==> src/rtl/mem_hier_pkg.sv <==
// mem_hier_pkg: widths, FSM states and write-buffer entry shared across the memory hierarchy
package mem_hier_pkg;
    localparam int ADDR_WIDTH = 6;
    localparam int DATA_WIDTH = 16;
    typedef enum logic [1:0] {IDLE, RD_WAIT, RD_RESP} mp_state_t;
    typedef struct packed {
        logic [ADDR_WIDTH-1:0] addr;
        logic [DATA_WIDTH-1:0] data;
    } wb_entry_t;
endpackage

==> src/rtl/buffer_escrita_mp.sv <==
// buffer_escrita_mp: posted-write FIFO with newest-match combinational lookup
module buffer_escrita_mp import mem_hier_pkg::*; #(
    parameter int DEPTH = 2,
    localparam int PW = DEPTH > 1 ? $clog2(DEPTH) : 1,
    localparam int CW = $clog2(DEPTH + 1)
) (
    input  logic                  clock,
    input  logic                  reset,
    input  logic                  push,
    input  wb_entry_t             push_entry,
    input  logic                  pop,
    output wb_entry_t             head_entry,
    output logic [CW-1:0]         count,
    input  logic [ADDR_WIDTH-1:0] lookup_addr,
    output logic                  hit,
    output logic [DATA_WIDTH-1:0] hit_data
);
    wb_entry_t q [DEPTH];
    logic [PW-1:0] head, tail;
    function automatic logic [PW-1:0] wrap_inc(input logic [PW-1:0] p);
        return (p == PW'(DEPTH - 1)) ? '0 : p + 1'b1;
    endfunction
    assign head_entry = q[head];
    // walk oldest to newest so the last match seen is the newest
    always_comb begin
        hit = 1'b0;
        hit_data = '0;
        for (int i = 0; i < DEPTH; i++) begin
            if (i < int'(count) && q[PW'((int'(head) + i) % DEPTH)].addr == lookup_addr) begin
                hit = 1'b1;
                hit_data = q[PW'((int'(head) + i) % DEPTH)].data;
            end
        end
    end
    always_ff @(posedge clock) begin
        if (!reset) begin
            head <= '0;
            tail <= '0;
            count <= '0;
        end else begin
            if (push) tail <= wrap_inc(tail);
            if (pop) head <= wrap_inc(head);
            count <= count + CW'(push) - CW'(pop);
        end
    end
    always_ff @(posedge clock) begin
        if (push) q[tail] <= push_entry;
    end
endmodule

==> src/rtl/memoria_principal_resp.sv <==
// memoria_principal_resp: fixed-latency main-memory responder with posted write buffer
module memoria_principal_resp import mem_hier_pkg::*; #(
    parameter int ADDR_WIDTH = mem_hier_pkg::ADDR_WIDTH,
    parameter int DATA_WIDTH = mem_hier_pkg::DATA_WIDTH,
    parameter int LATENCY = 3,
    parameter int WB_DEPTH = 2,
    localparam int CW = $clog2(WB_DEPTH + 1),
    localparam int LW = LATENCY > 1 ? $clog2(LATENCY) : 1
) (
    input  logic                  clock,
    input  logic                  reset,
    input  logic                  req_valid,
    input  logic                  req_write,
    input  logic [ADDR_WIDTH-1:0] req_addr,
    input  logic [DATA_WIDTH-1:0] req_wdata,
    output logic                  req_ready,
    output logic                  resp_valid,
    output logic [DATA_WIDTH-1:0] resp_rdata,
    input  logic                  resp_ready,
    output logic [CW-1:0]         wb_count,
    output logic                  busy
);
    mp_state_t state, state_n;
    logic [LW-1:0] cnt, cnt_n;
    logic [DATA_WIDTH-1:0] cap, rd_value, hit_data;
    logic [DATA_WIDTH-1:0] mem [2**ADDR_WIDTH];
    // unwritten words read back as their own address; 2-state so it starts all-zero
    bit [2**ADDR_WIDTH-1:0] written;
    wb_entry_t push_entry, head_entry;
    logic hit, accept, wr, rd, drain;
    assign req_ready = state == IDLE && wb_count < CW'(WB_DEPTH);
    assign accept = req_valid && req_ready;
    assign wr = accept && req_write;
    assign rd = accept && !req_write;
    assign drain = state == IDLE && !accept && wb_count != '0;
    assign busy = state != IDLE || wb_count != '0;
    assign push_entry = '{addr: req_addr, data: req_wdata};
    assign rd_value = hit ? hit_data : written[req_addr] ? mem[req_addr] : DATA_WIDTH'(req_addr);
    buffer_escrita_mp #(.DEPTH(WB_DEPTH)) u_wb (
        .clock(clock),
        .reset(reset),
        .push(wr),
        .push_entry(push_entry),
        .pop(drain),
        .head_entry(head_entry),
        .count(wb_count),
        .lookup_addr(req_addr),
        .hit(hit),
        .hit_data(hit_data)
    );
    always_comb begin
        state_n = state;
        cnt_n = cnt;
        case (state)
            IDLE: if (rd) begin
                state_n = LATENCY == 1 ? RD_RESP : RD_WAIT;
                cnt_n = LW'(LATENCY - 1);
            end
            RD_WAIT: begin
                state_n = cnt == '0 ? RD_RESP : RD_WAIT;
                cnt_n = cnt == '0 ? cnt : cnt - 1'b1;
            end
            RD_RESP: state_n = resp_ready ? IDLE : RD_RESP;
            default: state_n = IDLE;
        endcase
    end
    always_ff @(posedge clock) begin
        if (!reset) begin
            state <= IDLE;
            cnt <= '0;
            resp_valid <= 1'b0;
            resp_rdata <= '0;
        end else begin
            state <= state_n;
            cnt <= cnt_n;
            if (state_n == RD_RESP && state != RD_RESP) begin
                resp_valid <= 1'b1;
                resp_rdata <= state == IDLE ? rd_value : cap;
            end else if (state == RD_RESP && resp_ready) begin
                resp_valid <= 1'b0;
            end
        end
    end
    always_ff @(posedge clock) begin
        if (rd) cap <= rd_value;
        if (reset && drain) begin
            mem[head_entry.addr] <= head_entry.data;
            written[head_entry.addr] <= 1'b1;
        end
    end
endmodule
==> config.mk <==
export PLATFORM = ihp-sg13g2
export DESIGN_NAME = memoria_principal_resp
export DESIGN_NICKNAME = d
export VERILOG_FILES = /design/src/rtl/mem_hier_pkg.sv /design/src/rtl/buffer_escrita_mp.sv /design/src/rtl/memoria_principal_resp.sv
export SDC_FILE = /design/constraint.sdc
export NUM_CORES = 1
export LEC_CHECK = 0
export ABC_CLOCK_PERIOD_IN_PS = 1800
export BUFFER_PORTS_ARGS = -buffer_cell sg13g2_buf_4
export CELL_PAD_IN_SITES_DETAIL_PLACEMENT = 1
export CELL_PAD_IN_SITES_GLOBAL_PLACEMENT = 2
export CORE_MARGIN = 22
export CORE_UTILIZATION = 44
export DETAILED_ROUTE_END_ITERATION = 6
export GPL_TIMING_DRIVEN = 0
export PLACE_DENSITY_LB_ADDON = 0.2
export SYNTH_ARGS = -nofsm -noshare
export SYNTH_HDL_FRONTEND = slang
export SYNTH_HIERARCHICAL = 1
export SYNTH_SLANG_ARGS = --single-unit
==> constraint.sdc <==
create_clock -name clock -period 1.8 [get_ports clock]
set_clock_uncertainty 0.2 [all_clocks]
set_input_delay 0.36 -clock clock [delete_from_list [all_inputs] [get_ports clock]]
set_output_delay 0.36 -clock clock [all_outputs]
set_load 0.1 [all_outputs]
-- Yosys cells after proc, flatten, opt, wreduce, memory -nomap -nowiden
Memory sizes are Yosys's and may differ from the RTL's. A register that Yosys moved wholly into a read port is not among the register bits.
Index checks and enable logic that the tools add are counted.
- bits of input ports: 27
- memories: 2
- RAM bits: 1068
- logic and storage cells: 84
- register bits: 105
- bitwise gates (word level): 1
- mux-type cells: 30
- add/sub/neg operators: 6
- eq/ne operators: 8
- order comparisons: 6
- reductions and logical operators: 22
- memory list (name ; depth ; bits a word ; read ports ; clocked after memory_dff ; wr ports ; RTL line ; text):
    mem ; 64 ; 16 ; 1 ; 0 ; 1 ; memoria_principal_resp.sv:26 ; logic [DATA_WIDTH-1:0] mem [2**ADDR_WIDTH];
    u_wb.q ; 2 ; 22 ; 3 ; 2 ; 1 ; buffer_escrita_mp.sv:18 ; wb_entry_t q [DEPTH];
- operators with widths (cell ; count):
    16-bit 2-to-1 mux ; 5
    64-bit bitwise OR ; 1
    1-bit 2-to-1 mux ; 16
    6-bit by 7-bit less-than comparator with 1-bit output, second input constant ; 2
    6-bit == test ; 2
    1-bit logical AND ; 12
    2-bit 2-to-1 mux ; 5
    2-bit nonzero test ; 4
    1-bit binary-select mux with 6-bit select ; 1
    1-bit demux with 6-bit select ; 1
    6-bit by 1-bit >= comparator with 1-bit output, second input constant ; 1
    2-bit inequality test, second input constant ; 3
    2-bit case mux with 3 select lines ; 1
    2-bit == test, second input constant ; 2
    2-bit logical NOT ; 2
    1-bit by 2-bit less-than comparator with 1-bit output, first input constant ; 2
    2-bit case mux with 2 select lines ; 1
    1-bit adder, second input constant ; 3
    3-bit AND reduction ; 1
    2-bit by 1-bit adder with 2-bit output ; 1
    2-bit by 1-bit == test with 1-bit output, second input constant ; 1
    1-bit logical NOT ; 2
    2-bit less-than comparator, second input constant ; 1
    2-bit by 1-bit subtractor with 2-bit output ; 1
    other kinds (2) ; 2

-- Logic depth before layout (Yosys ltp)
Gate-level depths: netlist (run 1).
- depth in word-level cells: 9
- depth in mapped cells: 13
- gate-level depth less buffers: 10

-- By module
The synthesis (run 1) kept the hierarchy.
- by module, submodules not included (module ; seq. area each (sq um) ; times used ; cells an instance ; area an instance (sq um)):
    memoria_principal_resp ; 55112.4 ; 1 ; 3393 ; 95456.2
    buffer_escrita_mp ; 2400.5 ; 1 ; 208 ; 4718.6

-- Least setup slack after synthesis (run 1)
Ideal clock, no wire load.
- kind: flip-flop to output port
- start: register u_wb.count[1]
- end: output port busy
- buffers on the path: 0
- data required time: 1.240 ns
- stages on the path, launching flop included: 3
- data arrival time: 1.830 ns
- path slack: -0.590 ns
- cell sequence: dfrbpq_1 nor3_2 nand2b_1
- word-level cells in the longest chain between the ends: 2
- RTL lines (item ; RTL line ; text):
    start: declaration ; buffer_escrita_mp.sv:13 ; output logic [CW-1:0] count,
    start signal: assignment ; buffer_escrita_mp.sv:43 ; count <= count + CW'(push) - CW'(pop);
    2-bit nonzero test ; memoria_principal_resp.sv:36 ; assign busy = state != IDLE || wb_count != '0;
    1-bit logical OR ; memoria_principal_resp.sv:36 ;
    end: declaration ; memoria_principal_resp.sv:21 ; output logic busy
No other way between the ends.

-- Final worst setup path (run 1)
- start: register u_wb.head
- end: register cap[6]
- word-level cells in the longest chain between the ends: 6
- RTL lines (item ; RTL line ; text):
    start: declaration ; buffer_escrita_mp.sv:19 ; logic [PW-1:0] head, tail;
    start signal: assignment ; buffer_escrita_mp.sv:42 ; if (pop) head <= wrap_inc(head);
    1-bit adder (*) ; buffer_escrita_mp.sv:29, buffer_escrita_mp.sv:31 ;
    memory read 2 x 22 bit (*) ; n/a ;
    6-bit == test ; buffer_escrita_mp.sv:29 ; if (i < int'(count) && q[PW'((int'(head) + i) % DEPTH)].addr == lookup_addr) begin
    1-bit logical AND ; buffer_escrita_mp.sv:29 ;
    16-bit 2-to-1 mux (*) ; buffer_escrita_mp.sv:29 ;
    named net hit_data[6] ; memoria_principal_resp.sv:25 ; logic [DATA_WIDTH-1:0] cap, rd_value, hit_data;
    16-bit 2-to-1 mux (*) ; memoria_principal_resp.sv:38 ; assign rd_value = hit ? hit_data : written[req_addr] ? mem[req_addr] : DATA_WIDTH'(req_addr);
    end signal: assignment ; memoria_principal_resp.sv:85 ; if (rd) cap <= rd_value;
    end: declaration ; memoria_principal_resp.sv:25 ;
Mark *: on every way through the listed nets, which the timed path passes. The rest lies on a longest branch.
A chain may end at the register's enable or synchronous reset.

==> metrics.yaml, run 1 <==
cells_and_area:
  fin_util: 0.579
  final_layout_size_suffix_gt1_frac: 0.187
  syn_to_final_growth_pct: 31.2
  design.final.nets: 5563
  diodes: 0
clock_tree:
  numCtsBuffers: 196
  path_clk_slew_ns: 0.03
  htreeDepth: 5
  clockBufferDepth: 4
  cts_tree: "built"
  clkSinkCount: 1174
  ctsRootBufferMaster: "buf_16"
  clk_latency_ns: 0.43
yosys:
  ys.flop_type: "dfrbpq_1"
  postSynthCellCount: 3601
  synth_comb_area_leader: "multiplexers"
  yosysTopAreaCell: "dfrbpq_1"
  yosys.area_share.simple: 0.0338
  netlist.area_leader.share: 0.574
  ys_seq_area_frac: 0.574
  yosys_warnings: 4
  synth_mux_area_frac: 0.313
  ys_types: 39
  yosysMostFrequentCell: "dfrbpq_1"
  netlist_top_cells_area: "dfrbpq_1 (57%), mux2_1 (21%), mux4_1 (11%)"
  ys_top_cells_by_count: "dfrbpq_1 (1174), mux2_1 (1133), mux4_1 (284), buf_1 (141), buf_4 (120)"
  synthXorXnorAreaFrac: 0.00232
  syn_area_um2: 100000
  synth-seq-cells: 1174
  synth_compound_area_frac: 0.0194
  synth.avg_cell_area_um2: 27.8
worst_setup_path:
  crit_buf_inv: 6
  critPathSlowestCell: "mux2_2"
  cp_cell_sequence: "buf_2 -> mux2_1 -> xor2_1 -> nor4_2 -> nand3_1 -> buf_4 -> mux2_2 -> buf_16 -> buf_16 -> buf_16 -> a22oi_1 -> inv_1 -> and3_1 -> a21oi_2 -> o21ai_1"
  cpPeakStageDelay_ns: 0.21
  cp-end-kind: "flop"
  cp_max_fo: 6
  cp_top_family: "buffers and inverters"
  cp-start-kind: "flop"
  critical_path.most_common_cell: "buf_16"
  worstPathArrival_ns: 2.25
  crit_required_ns: 1.90
  critical_path_class: "reg2reg"
power_and_ir_drop:
  ir_worst_vdd_v: 0.0122
  p_leak_nw: 6720
  p_int_mw: 71.7
  pwr-share-seq: 0.525
  switchingPower_mw: 20.6
  sw_frac_of_total: 0.223
  pwr-share-comb: 0.199
  power_density_nw_per_um2: 703
  pwr-share-clk: 0.276
floorplanning:
  die_y_um: 521
  ios: 48
  core-area_um2: 227000
  num_tap_cells: 0
  initial_utilization: 0.441
  dieArea_um2: 272000
  rows: 126
  die_w_um: 521
global_routing:
  grt_pass1_wl_mm: 376
  first_global_vias: 37583
  grt_usage: 0.130
  antenna_found_initial: 3
  grt-ovfl-total: 0
  grt_max_degree: 17
sta:
  period_share: 1.19
  hold_viol: 0
  rsz0062_at_grt: "yes"
  setup_violations: 1010
  fanout_violations: 1
  hold_ws_ns: 0.0892
  fmax_ghz: 0.467
  maxSlewViolCount: 0
  worstMarginPinSlew_ns: 0.431
  setup_ws_ns: -0.342
  max-slew-margin-rel: 0.828
  min_period_ns: 2.14
routing:
  post-route-drc-count: 0
  wl_per_cell_um: 50.6
  firstDrtPassIters: 5
  metal3WireLength_mm: 129
  drt_iter0_drc: 2159
  vias: 35333
  via_per_inst: 6.37
  ant_nets: 0
  routed_wl_mm: 281
  wl_metal4_mm: 9.21
  drt-metal2-wl_mm: 142
run:
  cap_violations: 0
placed_design:
  dp_hpwl_mm: 211
  dp_slack_ns: -2.93
  gp_congestion: 0.487
  portBuffers: 47
worst_hold_path:
  hold_path.class: "reg2reg"
outcome:
  outcome: "finished with violations"
  violations: "fanout limit, setup timing"
metrics by stage:
stage	power, mW	area, um^2	instances	setup TNS (ns)
final	92.3	131000	5548	-155.93
after floorplan	58.0	109000	4773	-9.20
after global placement	63.2	110000	4820	-349.84
after CTS	91.6	128000	5472	-149.06
after detailed placement	64.7	112000	5106	-942.32
after global routing	95.1	131000	5548	-168.92
layout by cell type, fill, tap and decap left out, types with 16 or more instances in the layout:
master	instances
dfrbpq_1	1170
nand2b_1	49
a21oi_2	24
buf_2	111
a22oi_1	95
or2_1	51
buf_4	139
nand2_1	48
buf_1	270
o21ai_1	21
and2_1	16
nand3_1	19
a21oi_1	44
nor2_2	49
buf_16	343
mux4_1	284
inv_1	29
tiehi	1174
buf_8	281
mux2_1	1120
dlygate4sd3_1	25
nand2_2	21
timing repair:
item                                     CTS  global route
gates resized for setup                  841           234
endpoints found under the setup margin  1120          1068
pin swaps                                 65            53
hold buffers                              25             1
setup buffers                            138            87
endpoints found under the hold margin     54             6
state kept, by name (all words and copies together) (netlist names), named ones only:
register / count
cnt: 2
u_wb/q: 44
mem: 1024
written: 64
u_wb/head: 1
state: 2
cap: 16
resp_rdata: 16
resp_valid: 1
u_wb/tail: 1
u_wb/count: 2
cells by family (layout without fill, tap and decap cells):
family,after synthesis,in the layout
AOI/OAI and AO/OA,191,191
other,2,1174
muxes,1417,1417
xor gates and xnor gates,16,16
and+or+nand+nor,374,374
buffers and inverters,427,1202
DFF,1174,1174
cell type report:
class	count	area, um^2
fillers	12291	95600
flip-flops and latches	1174	57500
multi-input cells	1998	37600
repair buffers	578	10400
clock buffers	209	9480
tie cells	1174	8520
plain buffers	382	7740
inverters	32	183
clock inverters	1	7.26
power by group through the flow:
stage	Sequential [mW]	Combinational [mW]	Clock (mW)
floorplan	47.7	10.3	0
global route	49.0	19.7	26.4
CTS	48.4	17.7	25.4
global placement	48.5	14.7	0
detailed placement	48.7	16.1	0
finish	48.5	18.4	25.5
worst paths after layout:
path / startpoint / to / slack, ns / cells after the start
setup / recovery: u_wb/head$_SDFFE_PN0P_ / cap[6]$_DFFE_PP_ / -0.34 / 15
hold / removal: written[33]$_DFFE_PP_ / written[33]$_DFFE_PP_ / 0.09 / 1
setup reg to reg: u_wb/head$_SDFFE_PN0P_ / cap[6]$_DFFE_PP_ / -0.34 / 15
hold reg to reg: written[33]$_DFFE_PP_ / written[33]$_DFFE_PP_ / 0.09 / 1
per-layer routing:
layer   track usage  up-vias  share of wire
Metal1            -    17218              -
Metal3        0.219      741           0.46
Metal2        0.304    17362           0.51
Metal5            0        -        0.00047
Metal4      0.00590       12          0.033
Power figures use the tool's default switching activity.
==> run 2: changes to the inputs <==
- CELL_PAD_IN_SITES_DETAIL_PLACEMENT: 1 -> not set
- CELL_PAD_IN_SITES_GLOBAL_PLACEMENT: 2 -> not set
- CORE_UTILIZATION: 44 -> 56
==> run 2 against run 1 <==
Against the previous run: the flow still finishes with violations (fanout limit, setup timing); clock-buffer cell count stayed put; sequential share of layout area is 2.1 points lower; cell area is 5.0% higher; combinational power increased by 9%; worst hold slack better by 0.00050 ns; global-route usage up 2.6 points; critical path type is now in2reg; critical endpoint is now cap[2]$_DFFE_PP_.
==> metrics.yaml, run 2 (synthesis gave the netlist of run 1 again) <==
cells_and_area:
  syn_to_final_growth_pct: 37.7  # was 31.2%
  final_common_cell: "tiehi"  # unchanged
  final_layout_size_suffix_gt1_frac: 0.216  # was 0.187
  top_regs: "mem x1024, written x64, u_wb/q x44"  # unchanged
  stdcell_count: 5676  # was 5548
  most-common-layout-cells: "tiehi (1174), dfrbpq_1 (1171), mux2_1 (1118)"  # was tiehi (1174), dfrbpq_1 (1170), mux2_1 (1120)
  regMostFlops: "mem"  # unchanged
  largest_reg_flops: 1024  # unchanged
  stdcell_area_um2: 138000  # was 131000 um^2
  design.final.nets: 5690  # was 5563
global_routing:
  antenna_found_initial: 2  # was 3
  grt_usage: 0.156  # was 0.130
  grt-ovfl-total: 0  # unchanged
  grt_max_degree: 17  # unchanged
  first_global_vias: 37770  # was 37583
  grt_pass1_wl_mm: 366  # was 376 mm
clock_tree:
  clkSinkCount: 1174  # unchanged
  clockBufferDepth: 4  # unchanged
  path_clk_slew_ns: 0.02  # was 0.03 ns
  htreeDepth: 5  # unchanged
  cts_tree: "built"  # unchanged
  numCtsBuffers: 196  # unchanged
  clk_latency_ns: 0.42  # was 0.43 ns
  ctsRootBufferMaster: "buf_16"  # unchanged
floorplanning:
  core-area_um2: 177000  # was 227000 um^2
  ios: 48  # unchanged
  die_y_um: 467  # was 521 um
  rows: 111  # was 126
  die_w_um: 467  # was 521 um
  initial_utilization: 0.565  # was 0.441
  dieArea_um2: 218000  # was 272000 um^2
  num_tap_cells: 0  # unchanged
sta:
  maxSlewViolCount: 0  # unchanged
  hold_ws_ns: 0.0897  # was 0.0892 ns
  rsz0062_at_grt: "yes"  # unchanged
  setup_ws_ns: -0.492  # was -0.342 ns
  fanout_violations: 1  # unchanged
  setup-tns-final_ns: -160.64  # was -155.93 ns
  setup_violations: 1086  # was 1010
  max-slew-margin-rel: 0.810  # was 0.828
  fmax_ghz: 0.436  # was 0.467 GHz
  min_period_ns: 2.29  # was 2.14 ns
  hold_viol: 0  # unchanged
  period_share: 1.27  # was 1.19
  worstMarginPinSlew_ns: 0.477  # was 0.431 ns
worst_setup_path:
  cp-end-kind: "flop"  # unchanged
  worstPathArrival_ns: 2.37  # was 2.25 ns
  setup.worst_path.end: "cap[2]$_DFFE_PP_"  # was cap[6]$_DFFE_PP_
  r2r_cells: 13  # was 15
  critical_path_class: "in2reg"  # was reg2reg
  rrSetupSlack_ns: -0.41  # was -0.34 ns
  crit_path_start: "req_addr[5]"  # was u_wb/head$_SDFFE_PN0P_
  cp_max_fo: 8  # was 6
  cp-start-kind: "primary input"  # was flop
  r2r-end: "cap[6]$_DFFE_PP_"  # unchanged
  crit_required_ns: 1.88  # was 1.90 ns
  rr_startpoint: "u_wb/head$_SDFFE_PN0P_"  # unchanged
routing:
  post-route-drc-count: 0  # unchanged
  ant_nets: 0  # unchanged
  via_per_inst: 6.89  # was 6.37
  firstDrtPassIters: 5  # unchanged
  drt_iter0_drc: 3469  # was 2159
  wl_per_cell_um: 51.2  # was 50.6 um
  routed_wl_mm: 290  # was 281 mm
  vias: 39118  # was 35333
placed_design:
  dpl.cell_count: 5106  # unchanged
  dp_hpwl_mm: 190  # was 211 mm
  portBuffers: 47  # unchanged
  gp_congestion: 0.506  # was 0.487
  placed_area_um2: 112000  # unchanged
power_and_ir_drop:
  ir_worst_vdd_v: 0.0197  # was 0.0122 V
  p_leak_nw: 4050  # was 6720 nW
  power_density_nw_per_um2: 685  # was 703 nW/um^2
worst_hold_path:
  min_path_cells: 1  # unchanged
  hold_path.class: "reg2reg"  # unchanged
  worstHoldStart: "written[55]$_DFFE_PP_"  # was written[33]$_DFFE_PP_
run:
  cap_violations: 0  # unchanged
outcome:
  violations: "fanout limit, setup timing"  # unchanged
  outcome: "finished with violations"  # unchanged
-- run 2: changes by cell type in the layout (fill, tap and decap cells not counted), moves of 3 or more --
cell,change
a21oi_1,-5
a21oi_2,+5
buf_1,-52
buf_16,+151
buf_2,+35
buf_4,+7
buf_8,-13
inv_1,-3
inv_2,+3
-- run 2: final cells by class --
type / count / area (um^2)
tie: 1174 / 8520
inverter: 32 / 189
antenna: 1 / 5.44
buffer: 371 / 8420
sequential: 1174 / 57500
multi-input combinational: 1998 / 37600
clock inverter: 1 / 7.26
timing repair buffer: 716 / 16200
clock buffer: 209 / 9480
fill: 5437 / 39200
-- run 2: metrics by stage --
step	setup WS [ns]	power (mW)	utilization
global route	-0.465	96.5	0.779
floorplan	-0.406	58.0	-
global placement	-1.23	62.6	0.618
CTS	-0.267	91.5	0.750
finish	-0.492	94.5	0.779
detailed placement	-2.63	64.2	0.630
-- run 2: worst min path at each step --
stage	slack, ns	endpoint
floorplan	0.06	written[20]$_DFFE_PP_
global placement	0.07	written[32]$_DFFE_PP_
detailed placement	0.08	written[20]$_DFFE_PP_
CTS	0.007	u_wb/tail$_SDFFE_PN0P_
global route	-0.002	u_wb/tail$_SDFFE_PN0P_
finish	0.09	written[55]$_DFFE_PP_
-- run 2: power breakdown --
| part | switching, mW | internal, mW | total, mW |
|---|---|---|---|
| clock | 8.67 | 16.9 | 25.6 |
| combinational | 10.0 | 10.1 | 20.1 |
| sequential | 3.10 | 45.7 | 48.8 |
-- run 2: what timing repair did --
action | in CTS | in global routing
pin swaps | 89 | 75
setup buffers | 243 | 152
endpoints found under the hold margin | 54 | 0
hold buffers | 24 | 0
setup endpoints to repair | 1112 | 1068
gates resized for setup | 1167 | 413
gates cloned | 0 | 0
-- run 2: layer usage --
metal / wire length [um] / GRT usage / vias up
Metal5: 606 / 0.00145 / -
Metal4: 29000 / 0.0257 / 60
Metal3: 124000 / 0.254 / 2156
Metal2: 137000 / 0.354 / 19420
Metal1: - / - / 17482
-- run 2: critical path: stages --
cell and delay, ns:
buf_4 0.07, buf_2 0.16, buf_2 0.17, buf_1 0.33, nor2_1 0.42, a21oi_1 0.18
a22oi_1 0.17, nand3_1 0.28, a221oi_1 0.21
==> run 3: changes to the inputs <==
- CTS_BUF_LIST: not set -> sg13g2_buf_16
- PLACE_DENSITY: not set -> 0.78
- PLACE_DENSITY_LB_ADDON: 0.2 -> not set
==> run 3 against run 2 <==
Against the previous run: the flow still finishes with violations (fanout limit, setup timing); worst setup slack better by 0.039 ns; sequential cell count stayed put; core utilization is 0.43 points lower; critical path depth is 5 higher; first-iteration DRC count is 21% higher; sequential power hardly changed; die area stayed put; critical endpoint is now cap[6]$_DFFE_PP_.
==> metrics.yaml, run 3 (synthesis gave the netlist of run 1 again) <==
cells_and_area:
  diodes: 0  # was 1
  most-common-layout-cells: "tiehi (1174), dfrbpq_1 (1170), mux2_1 (1122)"  # was tiehi (1174), dfrbpq_1 (1171), mux2_1 (1118)
  largest_reg_flops: 1024  # unchanged
  final_layout_size_suffix_gt1_frac: 0.205  # was 0.216
  stdcell_count: 5647  # was 5676
  syn_to_final_growth_pct: 37.0  # was 37.7%
  multi_input_area_um2: 37600  # about the same
  final-seq-area_um2: 57500  # about the same
  fillCellCount: 5295  # was 5437
  design.final.nets: 5662  # was 5690
  final_common_cell: "tiehi"  # unchanged
  top_regs: "mem x1024, written x64, u_wb/q x44"  # unchanged
  regMostFlops: "mem"  # unchanged
routing:
  firstDrtPassIters: 5  # unchanged
  top_layer_used: "Metal5"  # unchanged
  wl_metal4_mm: 37.0  # was 29.0 mm
  via_per_inst: 7.23  # was 6.89
  post-route-drc-count: 0  # unchanged
  vias: 40851  # was 39118
  drt-metal2-wl_mm: 145  # was 137 mm
  metal3WireLength_mm: 123  # was 124 mm
  ant_nets: 0  # unchanged
  wl_per_cell_um: 54.4  # was 51.2 um
  drt_iter0_drc: 4207  # was 3469
  routed_wl_mm: 307  # was 290 mm
worst_setup_path:
  cp_max_fo: 8  # unchanged
  r2r-end: "cap[6]$_DFFE_PP_"  # unchanged
  crit_path_start: "u_wb/head$_SDFFE_PN0P_"  # was req_addr[5]
  worstPathArrival_ns: 2.37  # about the same
  crit_required_ns: 1.91  # was 1.88 ns
  cp-end-kind: "flop"  # unchanged
  r2r_cells: 14  # was 13
  cp-start-kind: "flop"  # was primary input
  setup.worst_path.end: "cap[6]$_DFFE_PP_"  # was cap[2]$_DFFE_PP_
  rrSetupSlack_ns: -0.45  # was -0.41 ns
  rr_startpoint: "u_wb/head$_SDFFE_PN0P_"  # unchanged
  critical_path_class: "reg2reg"  # was in2reg
power_and_ir_drop:
  p_int_mw: 72.1  # was 72.7 mW
  sw_frac_of_total: 0.239  # was 0.231
  switchingPower_mw: 22.6  # was 21.8 mW
  power_density_nw_per_um2: 690  # was 685 nW/um^2
  total_power_mw: 94.6  # was 94.5 mW
  pwr-share-clk: 0.273  # was 0.270
  p_leak_nw: 4120  # was 4050 nW
  pwr-share-seq: 0.519  # was 0.517
  pwr-share-comb: 0.208  # was 0.213
  ir_worst_vdd_v: 0.0119  # was 0.0197 V
placed_design:
  dp_slack_ns: -2.60  # was -2.63 ns
  portBuffers: 47  # unchanged
  dpl.cell_count: 5106  # unchanged
  dp_hpwl_mm: 188  # was 190 mm
  gp_congestion: 0.499  # was 0.506
global_routing:
  grt-ovfl-total: 0  # unchanged
  grt_max_degree: 17  # unchanged
  first_global_vias: 38169  # was 37770
  grt_usage: 0.158  # was 0.156
  grt_pass1_wl_mm: 371  # was 366 mm
  antenna_found_initial: 0  # was 2
sta:
  hold_ws_ns: 0.0883  # was 0.0897 ns
  maxSlewViolCount: 0  # unchanged
  period_share: 1.25  # was 1.27
  setup_violations: 1101  # was 1086
  min_period_ns: 2.25  # was 2.29 ns
  worstMarginPinSlew_ns: 0.495  # was 0.477 ns
  max-slew-margin-rel: 0.803  # was 0.810
  rsz0062_at_grt: "yes"  # unchanged
  fanout_violations: 1  # unchanged
  fmax_ghz: 0.444  # was 0.436 GHz
  setup_ws_ns: -0.453  # was -0.492 ns
  hold_viol: 0  # unchanged
clock_tree:
  path_clk_slew_ns: 0.03  # was 0.02 ns
  cts_tree: "built"  # unchanged
  ctsRootBufferMaster: "buf_16"  # unchanged
  htreeDepth: 5  # unchanged
  clockBufferDepth: 4  # unchanged
  clk_latency_ns: 0.43  # was 0.42 ns
  clkSinkCount: 1174  # unchanged
  numCtsBuffers: 196  # unchanged
run:
  cap_violations: 0  # unchanged
outcome:
  outcome: "finished with violations"  # unchanged
  violations: "fanout limit, setup timing"  # unchanged
floorplanning:
  rows: 111  # unchanged
  dieArea_um2: 218000  # unchanged
  num_tap_cells: 0  # unchanged
  initial_utilization: 0.565  # unchanged
  core-area_um2: 177000  # unchanged
  ios: 48  # unchanged
  die_y_um: 467  # unchanged
  die_w_um: 467  # unchanged
worst_hold_path:
  hold_path.class: "reg2reg"  # unchanged
[run 3: power groups by stage]
stage / clock (mW) / combinational (mW) / sequential (mW)
floorplan: 0 / 10.3 / 47.7
global placement: 0 / 14.1 / 48.4
CTS: 25.1 / 17.4 / 48.4
finish: 25.9 / 19.7 / 49.1
detailed placement: 0 / 15.5 / 48.7
global route: 26.4 / 20.4 / 49.4
[run 3: per-stage QoR]
stage,area (um^2),util,setup TNS (ns)
CTS,132000,0.746,-45.61
detailed placement,112000,0.630,-793.71
global route,137000,0.774,-255.54
finish,137000,0.774,-222.25
floorplan,109000,-,-9.20
global placement,110000,0.618,-255.08
[run 3: worst max-delay path, stage by stage (launching register included)]
cell and delay (ns):
dfrbpq_2 0.24, buf_1 0.17, mux2_1 0.23, xnor2_1 0.13, nand3_1 0.18, buf_2 0.13, mux2_1 0.16, buf_8 0.10
buf_16 0.07, buf_16 0.08, a22oi_1 0.10, inv_1 0.09, and3_1 0.12, a21oi_2 0.08, o21ai_1 0.05
[run 3: final cells by class]
| type | count | share of cell area |
|---|---|---|
| Buffer | 379 | 0.0613 |
| Clock buffer | 209 | 0.0691 |
| Clock inverter | 1 | 0.0000529 |
| Inverter | 32 | 0.00135 |
| Multi-Input combinational cell | 1998 | 0.274 |
| Sequential cell | 1174 | 0.419 |
| Tie cell | 1174 | 0.0621 |
| Timing Repair Buffer | 680 | 0.113 |
[run 3: layer usage]
layer,GRT usage,vias to the layer above
Metal5,0.00252,-
Metal2,0.369,20460
Metal1,-,17425
Metal4,0.0297,102
Metal3,0.246,2864
[run 3: timing repair]
item	CTS	global route
pin swaps	77	53
hold endpoints to repair	54	0
hold buffers	24	0
setup endpoints to repair	1112	1048
setup buffers	220	122
gates resized for setup	1070	378
[run 3: worst min path at each step]
stage	start	endpoint	slack, ns	cells past startpoint
finish	written[33]$_DFFE_PP_	written[33]$_DFFE_PP_	0.09	1
global route	req_write	u_wb/tail$_SDFFE_PN0P_	0.02	4
CTS	req_write	u_wb/tail$_SDFFE_PN0P_	0.005	4
detailed placement	written[32]$_DFFE_PP_	written[32]$_DFFE_PP_	0.08	1
global placement	written[36]$_DFFE_PP_	written[36]$_DFFE_PP_	0.07	1
floorplan	written[20]$_DFFE_PP_	written[20]$_DFFE_PP_	0.06	1
